[config.mk]
export PLATFORM = ihp-sg13g2
export DESIGN_NAME = check_result_monitor
export DESIGN_NICKNAME = d
export VERILOG_FILES = /design/src/rtl/check_result_monitor.sv
export SDC_FILE = /design/constraint.sdc
export NUM_CORES = 1
export LEC_CHECK = 0
export ABC_CLOCK_PERIOD_IN_PS = 1490
export BUFFER_PORTS_ARGS = -buffer_cell sg13g2_buf_4
export CAP_MARGIN = 20
export CORE_AREA = 20 20 187 190
export CTS_CLUSTER_DIAMETER = 40
export CTS_CLUSTER_SIZE = 8
export DETAILED_ROUTE_END_ITERATION = 6
export DIE_AREA = 0 0 207 210
export GPL_TIMING_DRIVEN = 0
export SKIP_CTS_REPAIR_TIMING = 1
export SLEW_MARGIN = 20
export SYNTH_ARGS = -nofsm -noshare
export SYNTH_HDL_FRONTEND = slang
export SYNTH_SLANG_ARGS = --single-unit
[constraint.sdc]
create_clock -name clk_i -period 1.49 [get_ports clk_i]
set_clock_uncertainty 0.15 [all_clocks]
set_input_delay 0.149 -clock clk_i [delete_from_list [all_inputs] [get_ports clk_i]]
set_output_delay 0.149 -clock clk_i [all_outputs]
set_load 0.02 [all_outputs]
[src/rtl/check_result_monitor.sv]
// Consumes checker results: one event per valid rising edge, saturating per-code counters,
// a small result FIFO and a sticky fail-run alarm. Define RESULT_MONITOR_TS_EN to timestamp entries.
module check_result_monitor #(
  parameter int unsigned CNT_W      = 16,
  parameter int unsigned DEPTH      = 4,
  parameter int unsigned TS_W       = 16,
  parameter int unsigned FAIL_LIMIT = 3
) (
  input  logic             clk_i,
  input  logic             rst_i,
  input  logic             clear_i,
  input  logic             res_valid_i,
  input  logic [1:0]       res_code_i,
  input  logic             pop_i,
  output logic             rd_valid_o,
  output logic [1:0]       rd_code_o,
  output logic [TS_W-1:0]  rd_ts_o,
  output logic             full_o,
  output logic             overflow_o,
  input  logic [1:0]       cnt_sel_i,
  output logic [CNT_W-1:0] cnt_o,
  output logic             alarm_o
);

  localparam int unsigned AW    = $clog2(DEPTH);
  localparam int unsigned PW    = AW + 1;
  localparam logic [7:0]  LIMIT = 8'(FAIL_LIMIT);

  typedef enum logic [1:0] {RUN_OK, RUN_FAIL, ALARM} state_e;

  logic             res_valid_q;
  logic             ev;
  logic             is_fail;
  logic [PW-1:0]    wr_ptr_q, rd_ptr_q;
  logic [AW-1:0]    wr_idx, rd_idx;
  logic             empty, full, do_push, do_pop;
  logic             overflow_q;
  logic [1:0]       code_mem [DEPTH];
  logic [CNT_W-1:0] cnt_q [4];
  state_e           state_q, state_d;
  logic [7:0]       run_q, run_d;

  // An event is the rising edge of valid; a clear swallows any coincident event.
  assign ev      = res_valid_i & ~res_valid_q & ~clear_i;
  assign is_fail = (res_code_i != 2'd0);

  always_ff @(posedge clk_i or negedge rst_i) begin
    if (!rst_i) res_valid_q <= 1'b0;
    else        res_valid_q <= res_valid_i;
  end

  assign wr_idx  = wr_ptr_q[AW-1:0];
  assign rd_idx  = rd_ptr_q[AW-1:0];
  assign empty   = (wr_ptr_q == rd_ptr_q);
  assign full    = (wr_idx == rd_idx) && (wr_ptr_q[AW] != rd_ptr_q[AW]);
  assign do_pop  = pop_i & ~empty & ~clear_i;
  assign do_push = ev & (~full | do_pop);

  // FIFO pointers and sticky overflow; a simultaneous pop makes room for a push into a full FIFO.
  always_ff @(posedge clk_i or negedge rst_i) begin
    if (!rst_i) begin
      wr_ptr_q   <= '0;
      rd_ptr_q   <= '0;
      overflow_q <= 1'b0;
    end else if (clear_i) begin
      wr_ptr_q   <= '0;
      rd_ptr_q   <= '0;
      overflow_q <= 1'b0;
    end else begin
      if (do_push) wr_ptr_q <= wr_ptr_q + PW'(1);
      if (do_pop)  rd_ptr_q <= rd_ptr_q + PW'(1);
      if (ev && full && !do_pop) overflow_q <= 1'b1;
    end
  end

  always_ff @(posedge clk_i) begin
    if (do_push) code_mem[wr_idx] <= res_code_i;
  end

`ifdef RESULT_MONITOR_TS_EN
  logic [TS_W-1:0] ts_q;
  logic [TS_W-1:0] ts_mem [DEPTH];

  always_ff @(posedge clk_i or negedge rst_i) begin
    if (!rst_i)       ts_q <= '0;
    else if (clear_i) ts_q <= '0;
    else              ts_q <= ts_q + TS_W'(1);
  end

  always_ff @(posedge clk_i) begin
    if (do_push) ts_mem[wr_idx] <= ts_q;
  end

  assign rd_ts_o = empty ? '0 : ts_mem[rd_idx];
`else
  assign rd_ts_o = '0;
`endif

  // Per-code counters hold at all-ones instead of wrapping.
  always_ff @(posedge clk_i or negedge rst_i) begin
    if (!rst_i) begin
      for (int i = 0; i < 4; i++) cnt_q[i] <= '0;
    end else if (clear_i) begin
      for (int i = 0; i < 4; i++) cnt_q[i] <= '0;
    end else if (ev && (cnt_q[res_code_i] != '1)) begin
      cnt_q[res_code_i] <= cnt_q[res_code_i] + CNT_W'(1);
    end
  end

  always_ff @(posedge clk_i or negedge rst_i) begin
    if (!rst_i) begin
      state_q <= RUN_OK;
      run_q   <= 8'd0;
    end else begin
      state_q <= state_d;
      run_q   <= run_d;
    end
  end

  // Fail-run tracking; ALARM is only left through clear or reset.
  always_comb begin
    state_d = state_q;
    run_d   = run_q;
    if (clear_i) begin
      state_d = RUN_OK;
      run_d   = 8'd0;
    end else if (ev) begin
      case (state_q)
        RUN_OK: begin
          if (is_fail) begin
            run_d   = 8'd1;
            state_d = (LIMIT == 8'd1) ? ALARM : RUN_FAIL;
          end
        end
        RUN_FAIL: begin
          if (is_fail) begin
            run_d = run_q + 8'd1;
            if ((run_q + 8'd1) == LIMIT) state_d = ALARM;
          end else begin
            run_d   = 8'd0;
            state_d = RUN_OK;
          end
        end
        ALARM:   state_d = ALARM;
        default: begin
          state_d = RUN_OK;
          run_d   = 8'd0;
        end
      endcase
    end
  end

  assign rd_valid_o = ~empty;
  assign rd_code_o  = empty ? 2'b00 : code_mem[rd_idx];
  assign full_o     = full;
  assign overflow_o = overflow_q;
  assign cnt_o      = cnt_q[cnt_sel_i];
  assign alarm_o    = (state_q == ALARM);

endmodule

# After elaboration in Yosys (flattened, before gate mapping)

Memories as Yosys holds them, arrays and structs flattened.
Index checks and enable logic that the tools add are counted.

Flip-flop bits (word level): 82
Memories kept: 1
RAM bits: 8

Order comparisons: 3
Mux-type cells: 31
Equality and inequality tests: 10
Bitwise gates (word level): 12
Add/subtract/negate cells: 4
Reduce and logical (&&, ||, !) cells: 15

Memory list:

| memory   | words | width | rd ports | clocked after Yosys merged registers in | wr ports | RTL line | RTL |
|---|---|---|---|---|---|---|---|
| code_mem | 4     | 2     | 1        | 0                                       | 1        | 38       | `logic [1:0] code_mem [DEPTH];` |

Operators with widths:

| cell                    | number |
|---|---|
| $mux W64                | 2 |
| $mux W16                | 5 |
| $bmux W16 S2            | 2 |
| $bwmux W64              | 1 |
| $demux W16 S2           | 1 |
| $mux W8                 | 4 |
| $pmux W8 S3             | 1 |
| $add A16 B1 Y16 const B | 1 |
| $ne A16 B16 Y1 const B  | 1 |
| $mux W2                 | 6 |
| $mux W3                 | 4 |
| $reduce_bool A2 Y1      | 6 |
| $add A8 B1 Y8 const B   | 1 |
| $eq A8 B2 Y1 const B    | 1 |
| $add A3 B1 Y3 const B   | 2 |
| $ge A3 B3 Y1 const B    | 2 |
| $not A2 Y3              | 2 |
| $pmux W2 S3             | 1 |
| $reduce_and A3 Y1       | 2 |
| $and A1 B1 Y1           | 5 |
| $logic_and A1 B1 Y1     | 5 |
| $mux W1                 | 4 |
| $ne A4 B4 Y1 const B    | 1 |
| $not A1 Y1              | 4 |
| 11 further kinds        | 11 |

# Longest topological paths before layout

Gate-level depths: netlist of the first run.

Word-level depth: 8
Mapped depth: 11
Mapped depth without buffers: 6

# Worst setup path before layout of the first run

OpenSTA, ideal clock, no wires.

Path kind: in2reg
Start point: input port res_code_i[1]
End point: register cnt_q[5] (netlist bit)
Arrival time: 1.366 ns
Library setup time: 0.119 ns
Stages on the path: 9
Path buffers: 4
Slack: -0.145 ns
Cells stage by stage: buf_16 buf_16 mux4_1 nand4_1 nor4_2 buf_8 nor2_2 buf_4 mux2_1

Longest elaborated chain between the ends: 8
Elaborated cells on any way between the ends: 16
Those cells by class: 1 x add/sub; 2 x order compare; 1 x eq/ne; 8 x mux; 1 x bitwise; 3 x reduce/logical

RTL lines:

| element                                                                      | RTL line | RTL |
|---|---|---|
| start, declared                                                              | 13       | `input logic [1:0] res_code_i,` |
| $not A2 Y3 (implied by the code) *                                           | 105, 106 |  |
| $bmux W16 S2 (tied with other cells)                                         | 105, 106 |  |
| $mux W16 (implied by the code) / $logic_and A1 B1 Y1 (equally long branches) | 105, 106 |  |
| $mux W16 (on tied branches)                                                  | 105, 106 |  |
| $add A16 B1 Y16 / $demux W16 S2 (equally long branches)                      | 106      | `cnt_q[res_code_i] <= cnt_q[res_code_i] + CNT_W'(1);` |
| $bwmux W64                                                                   | 106      |  |
| $mux W64                                                                     | 105      | `end else if (ev && (cnt_q[res_code_i] != '1)) begin` |
| $mux W64                                                                     | 103      | `end else if (clear_i) begin` |
| end signal, assigned by index                                                | 106      |  |
| end, declared                                                                | 39       | `logic [CNT_W-1:0] cnt_q [4];` |

Mark *: on every way between the ends. The rest lies on a longest branch, timed or not. The select of a mux whose other input is x is not followed.
A chain may end at the register's enable or synchronous reset.

# Worst setup path after layout of the first run

Start point: register cnt_q[16] (netlist bit)
End point: register cnt_q[6] (netlist bit)

Longest elaborated chain between the ends: 7
Elaborated cells on any way between the ends: 10
Those cells by class: 1 x add/sub; 1 x eq/ne; 6 x mux; 2 x reduce/logical

RTL lines:

| element                                        | RTL line |
|---|---|
| $bmux W16 S2 *                                 | 105, 106 |
| $mux W16 (implied by the code) * (2 in series) | 105, 106 |
| $add A16 B1 Y16                                | 106 |
| $bwmux W64                                     | 106 |
| $mux W64                                       | 105 |
| $mux W64                                       | 103 |

Marked as above.

==> results.toml, run 1 <==
[outcome]
status = "complete, but fails checks"
violations = "fanout limit, setup timing"

[synth]
syn_avg_cell_area_um2 = 18.4
netlist_area_um2 = 9600
synth_warnings = 1
synth_seq_cells = 90
synthCells = 521
synth.area.top_cells = "dfrbpq_1 (46%), mux4_1 (13%), mux2_1 (4.5%), o21ai_1 (4.1%), nor2_1 (4.0%)"
synth_top_area_share_pct = 45.9
synth_most_common_cell = "dfrbpq_1"
yosys.area.top_type = "dfrbpq_1"
ys_seq_area_share_pct = 45.9
synth_flop_cell = "dfrbpq_1"
synth_common_cells = "dfrbpq_1 (90), nor2_1 (53), o21ai_1 (43)"
synth_cell_types = 32

[setup_path]
critPathRequiredTime_ps = 1520
critical_path.top_delay_family = "buffers and inverters"
max_stage_delay_ps = 230
end_kind = "flip-flop"
slowest_stage = "mux4_1"
worstReg2RegEnd = "cnt_q[6]"
worst-path-buf-inv = 5
startpoint = "cnt_q[16]"
cp_max_fo = 8
crit_end = "cnt_q[6]"
cp-start-kind = "flip-flop"
worst_r2r_path_depth = 10
critPathArrivalTime_ps = 1750
worstSetupPathType = "reg -> reg"
regToRegSetupSlack_ps = -230
r2r_start = "cnt_q[16]"
path_cells = "mux4_1 > nand4_1 > buf_4 > nor4_2 > buf_8 > buf_16 > nor2_2 > buf_8 > buf_16 > mux2_1"
crit_cells = 10

[timing]
fin_crit_sh_pct = 115
rsz0062_at_grt = "yes"
finalMaxSlewViolations = 0
drv_fanout = 1
timing.final.ws_setup_ps = -230
tightestPinTransition_ps = 283
finalHoldViolCount = 0
slew_headroom_pct = 88.7
clock.fmax_mhz = 581
finalCriticalPeriod_ps = 1720
fin_tns_setup_ps = -11240
finalSetupViolCount = 64

[detailed_routing]
drt-initial-drc-count = 256
metal2_length_um = 12200
route.metal3.wl_um = 8890
routed-wl-metal4_um = 625
wl_per_cell_um = 31.7
routed_wl_um = 21800
ant_nets = 0
highest_layer = "Metal5"
via_per_inst = 6.46
drc_errors = 0
num_vias = 4431
dr.pass1.iters = 4

[clock_network]
clk_pin_slew_ps = 30
cts_root_buf = "buf_8"
clkSinkCount = 90
numCtsBuffers = 17
clockBufferDepth = 2
ctsHtreeMaxLevel = 4
clock_latency_ps = 310
cts_tree = "done"

[global_route]
grt-ovfl-total = 0
grt_pass1_vias = 4268
grt.total_usage_pct = 6.22
grt_antenna_before_repair = 0
grt_pass1_wl_um = 30400
grt_max_degree = 17

[power_and_ir_drop]
swShare_pct = 16.9
p_leak_uw = 1.05
peakVddDrop_v = 0.00820
combPwrFrac_pct = 9.4
sequentialPowerShare_pct = 53.2
switchingPower_uw = 1080
power.share.clock_pct = 37.4
p_int_uw = 5310
power.density_nw_per_um2 = 506

[cells_and_area]
drive_gt1_share_pct = 26.2
diodes = 0
nNetsFinal = 691
area_delta_synth_final_pct = 31.5

[floorplan]
dieWidth_um = 207
core_um2 = 27700
taps = 0
std_cell_rows = 44
initial_core_util_pct = 34.7
die_h_um = 210
dieArea_um2 = 43500
num_io_pins = 47

[worst_hold_path]
min_path_type = "in -> reg"

[place]
dp_slack_ps = -1470
port_buffers = 25
hpwlAfterDp_um = 15000
gp_congestion = 0.487

[run]
maxCapViolCount = 0
## cell families (layout without fill, tap and decap cells)
logic type	after synthesis	after routing	synth area share, %
other	2	24	0.151
buffers and inverters	65	208	6.69
and+or+nand+nor	223	223	20.1
DFF	90	90	45.9
muxes	58	58	18.0
AOI/OAI and AO/OA	61	61	5.78
xor gates and xnor gates	22	22	3.33
## how the worst min path moves through the flow
stage	endpoint	depth (start not counted)	from	slack, ps
2_1_floorplan	res_valid_q	0	res_valid_i	30
3_3_place_gp	res_valid_q	1	res_valid_i	100
3_5_place_dp	res_valid_q	1	res_valid_i	100
4_1_cts	res_valid_q	1	res_valid_i	-220
5_1_grt	run_q[0]	5	res_valid_i	20
6_report	run_q[0]	5	res_valid_i	40
## registers in the layout, summed over array words and instances (netlist names)
| signal | cells |
|---|---|
| overflow_o | 1 |
| state_q | 2 |
| code_mem | 8 |
| cnt_q | 64 |
| rd_ptr_q | 3 |
| run_q | 8 |
| res_valid_q | 1 |
| wr_ptr_q | 3 |
## worst min-delay path: cells and delay by family
kind	cells	cell delay [ps]
simple gates	3	180
compound gates	1	70
buf+inv	1	60
## placed cells by master (no fill, tap or decap), types with 13 or more instances in the layout
cell,netlist,layout
buf_16,2,28
o21ai_1,43,43
buf_1,42,93
nand2_1,41,29
nor3_1,27,15
nor2_1,53,34
nor2b_1,38,36
tielo,1,16
dfrbpq_1,90,65
buf_8,3,21
inv_1,7,13
dfrbpq_2,0,25
mux4_1,34,34
nor2_2,3,22
a21oi_1,17,15
buf_2,4,15
buf_4,7,36
mux2_1,24,24
nand2b_1,25,25
## power by group through the flow
stage	combinational, uW	sequential [uW]	clock [uW]
after global routing	636	3400	2510
after CTS	526	3380	2400
final	599	3400	2390
after global placement	493	3410	0
after detailed placement	523	3410	0
after floorplan	367	3410	0
## per-layer routing
metal	track usage [%]	vias to the layer above
Metal1	-	2204
Metal2	16.1	2105
Metal5	0	-
Metal4	0.0202	2
Metal3	9.40	120
## through the flow
step | utilization (%) | instance area, um2 | hold WS [ps] | total power (uW) | cells
final | 45.6 | 12600 | 41.2 | 6390 | 686
after global routing | 45.6 | 12600 | 17.6 | 6550 | 686
after CTS | 41.0 | 11400 | -223 | 6320 | 633
after detailed placement | 38.2 | 10600 | 100 | 3940 | 610
after global placement | 37.1 | 10300 | 99.0 | 3900 | 568
after floorplan | - | 9910 | 31.2 | 3770 | 543
## area by class of cell
class	count	area, um2
Tie cell	24	174
Timing Repair Buffer	124	1710
Inverter	7	38.1
Buffer	54	670
Sequential cell	90	4450
Clock inverter	6	32.7
Clock buffer	17	749
Fill cell	1575	15100
Multi-Input combinational cell	364	4800
No activity file was read; power rests on OpenSTA's default activity.
==> run 2, diff against run 1 <==
Settings changed: CELL_PAD_IN_SITES_DETAIL_PLACEMENT set to 1, CELL_PAD_IN_SITES_GLOBAL_PLACEMENT set to 1, PLACE_DENSITY_LB_ADDON set to 0.1.
==> results.toml, run 2 (synthesis gave the netlist of run 1 again) <==
[floorplan]
die_h_um = 210
dieWidth_um = 207
dieArea_um2 = 43500
std_cell_rows = 44
core_um2 = 27700
num_io_pins = 47
taps = 0
initial_core_util_pct = 34.7

[detailed_routing]
dr.pass1.iters = 4
drt-initial-drc-count = 152
num_vias = 4309
routed_wl_um = 23000
drc_errors = 0
wl_per_cell_um = 33.7
via_per_inst = 6.32
ant_nets = 0

[power_and_ir_drop]
power.density_nw_per_um2 = 512
p_leak_uw = 0.992
power.share.clock_pct = 37.6
peakVddDrop_v = 0.00833
p_int_uw = 5310
combPwrFrac_pct = 9.3
switchingPower_uw = 1100
sequentialPowerShare_pct = 53.1
finalPower_uw = 6400
swShare_pct = 17.1

[run]
maxCapViolCount = 0

[setup_path]
path_cells = "mux4_1 > nand4_1 > buf_4 > nor4_2 > buf_8 > buf_16 > nor2_2 > buf_8 > buf_16 > mux2_1"
max_stage_delay_ps = 230
critPathArrivalTime_ps = 1800
worst-path-buf-inv = 5
cp-start-kind = "flip-flop"
worstSetupPathType = "reg -> reg"
cp_max_fo = 8
critPathRequiredTime_ps = 1520
end_kind = "flip-flop"
slowest_stage = "mux4_1"
critical_path.top_delay_family = "buffers and inverters"

[timing]
slew_headroom_pct = 89.5
timing.final.ws_setup_ps = -278
finalCriticalPeriod_ps = 1770
drv_fanout = 1
tightestPinTransition_ps = 263
finalSetupViolCount = 64
clock.fmax_mhz = 566
fin_crit_sh_pct = 119
finalHoldViolCount = 0
finalMaxSlewViolations = 0
holdWs_ps = 23.9
rsz0062_at_grt = "yes"

[outcome]
status = "complete, but fails checks"
violations = "fanout limit, setup timing"

[cells_and_area]
diodes = 0
final_common_cell = "buf_1"
largestRegisters = "cnt_q (64), code_mem (8), run_q (8)"
seqCellArea_um2 = 4450
nNetsFinal = 687
multiInputGateArea_um2 = 4720
drive_gt1_share_pct = 24.3
mostFrequentLayoutCells = "buf_1 (87), dfrbpq_1 (68), o21ai_1 (43)"
fillers = 1802
largest_register = "cnt_q"
largest_reg_flops = 64
area_delta_synth_final_pct = 30.3
final_core_util_pct = 45.2

[place]
port_buffers = 25
hpwlAfterDp_um = 16700
gp_congestion = 0.494

[clock_network]
clk_pin_slew_ps = 30
numCtsBuffers = 17
ctsHtreeMaxLevel = 4
clock_latency_ps = 300
clockBufferDepth = 2
cts_tree = "done"
clkSinkCount = 90
cts_root_buf = "buf_8"

[global_route]
grt-ovfl-total = 0
grt_pass1_vias = 4559
grt.total_usage_pct = 6.98
grt_max_degree = 17
grt_pass1_wl_um = 33300
grt_antenna_before_repair = 0

[worst_hold_path]
min_path_type = "in -> reg"
run 2: cell types whose count changed in the layout (fill, tap and decap cells not counted), sizes merged:
cell,previous run,this run
buf,193,189
run 2: path summary, 6_finish.rpt:
path	start	to	slack, ps	cells past startpoint
min	res_valid_i	state_q[0]	20	5
max in group asynchronous	rst_i	cnt_q[19]	620	4
max	cnt_q[1]	cnt_q[8]	-280	10
min reg2reg	run_q[7]	run_q[7]	150	1
min in group asynchronous	rst_i	cnt_q[58]	170	2
max reg2reg	cnt_q[1]	cnt_q[8]	-280	10
run 2: metrics by stage:
stage / area (um2) / setup slack, ps / setup TNS [ps] / std cells
floorplan: 9910 / -99.7 / -3170 / 543
CTS: 11400 / -1320 / -74200 / 633
detailed placement: 10600 / -1630 / -97590 / 610
finish: 12500 / -278 / -14360 / 682
global placement: 10300 / -504 / -33330 / 568
global route: 12500 / -357 / -18700 / 682
run 2: worst reg2reg max path: cells and delay by family, from the launching register on:
family,cells,stage delay (ps)
buffers and inverters,5,520
flip-flops,1,200
multiplexers,2,360
AND/OR/NAND/NOR,3,430
run 2: final cells by class:
type,instances,area share [%]
tie cells,24,1.39
repair buffers,119,13.1
flip-flops and latches,90,35.6
clock buffers,17,5.99
inverters,7,0.305
plain buffers,55,5.61
clock inverters,6,0.261
multi-input cells,364,37.7
run 2: layer usage:
metal   global-route usage, %  routed length (um)  vias to the layer above
Metal2                   16.9               12200                     2064
Metal1                      -                   -                     2194
Metal4                      0                 472                        0
Metal3                   11.5               10400                       51
Metal5                      0                   0                        -
run 2: power groups by stage:
stage / clock network (uW) / logic, uW / registers (uW)
2_1_floorplan: 0 / 367 / 3410
3_3_place_gp: 0 / 508 / 3410
3_5_place_dp: 0 / 539 / 3410
4_1_cts: 2440 / 541 / 3380
5_1_grt: 2540 / 639 / 3400
6_report: 2410 / 595 / 3400
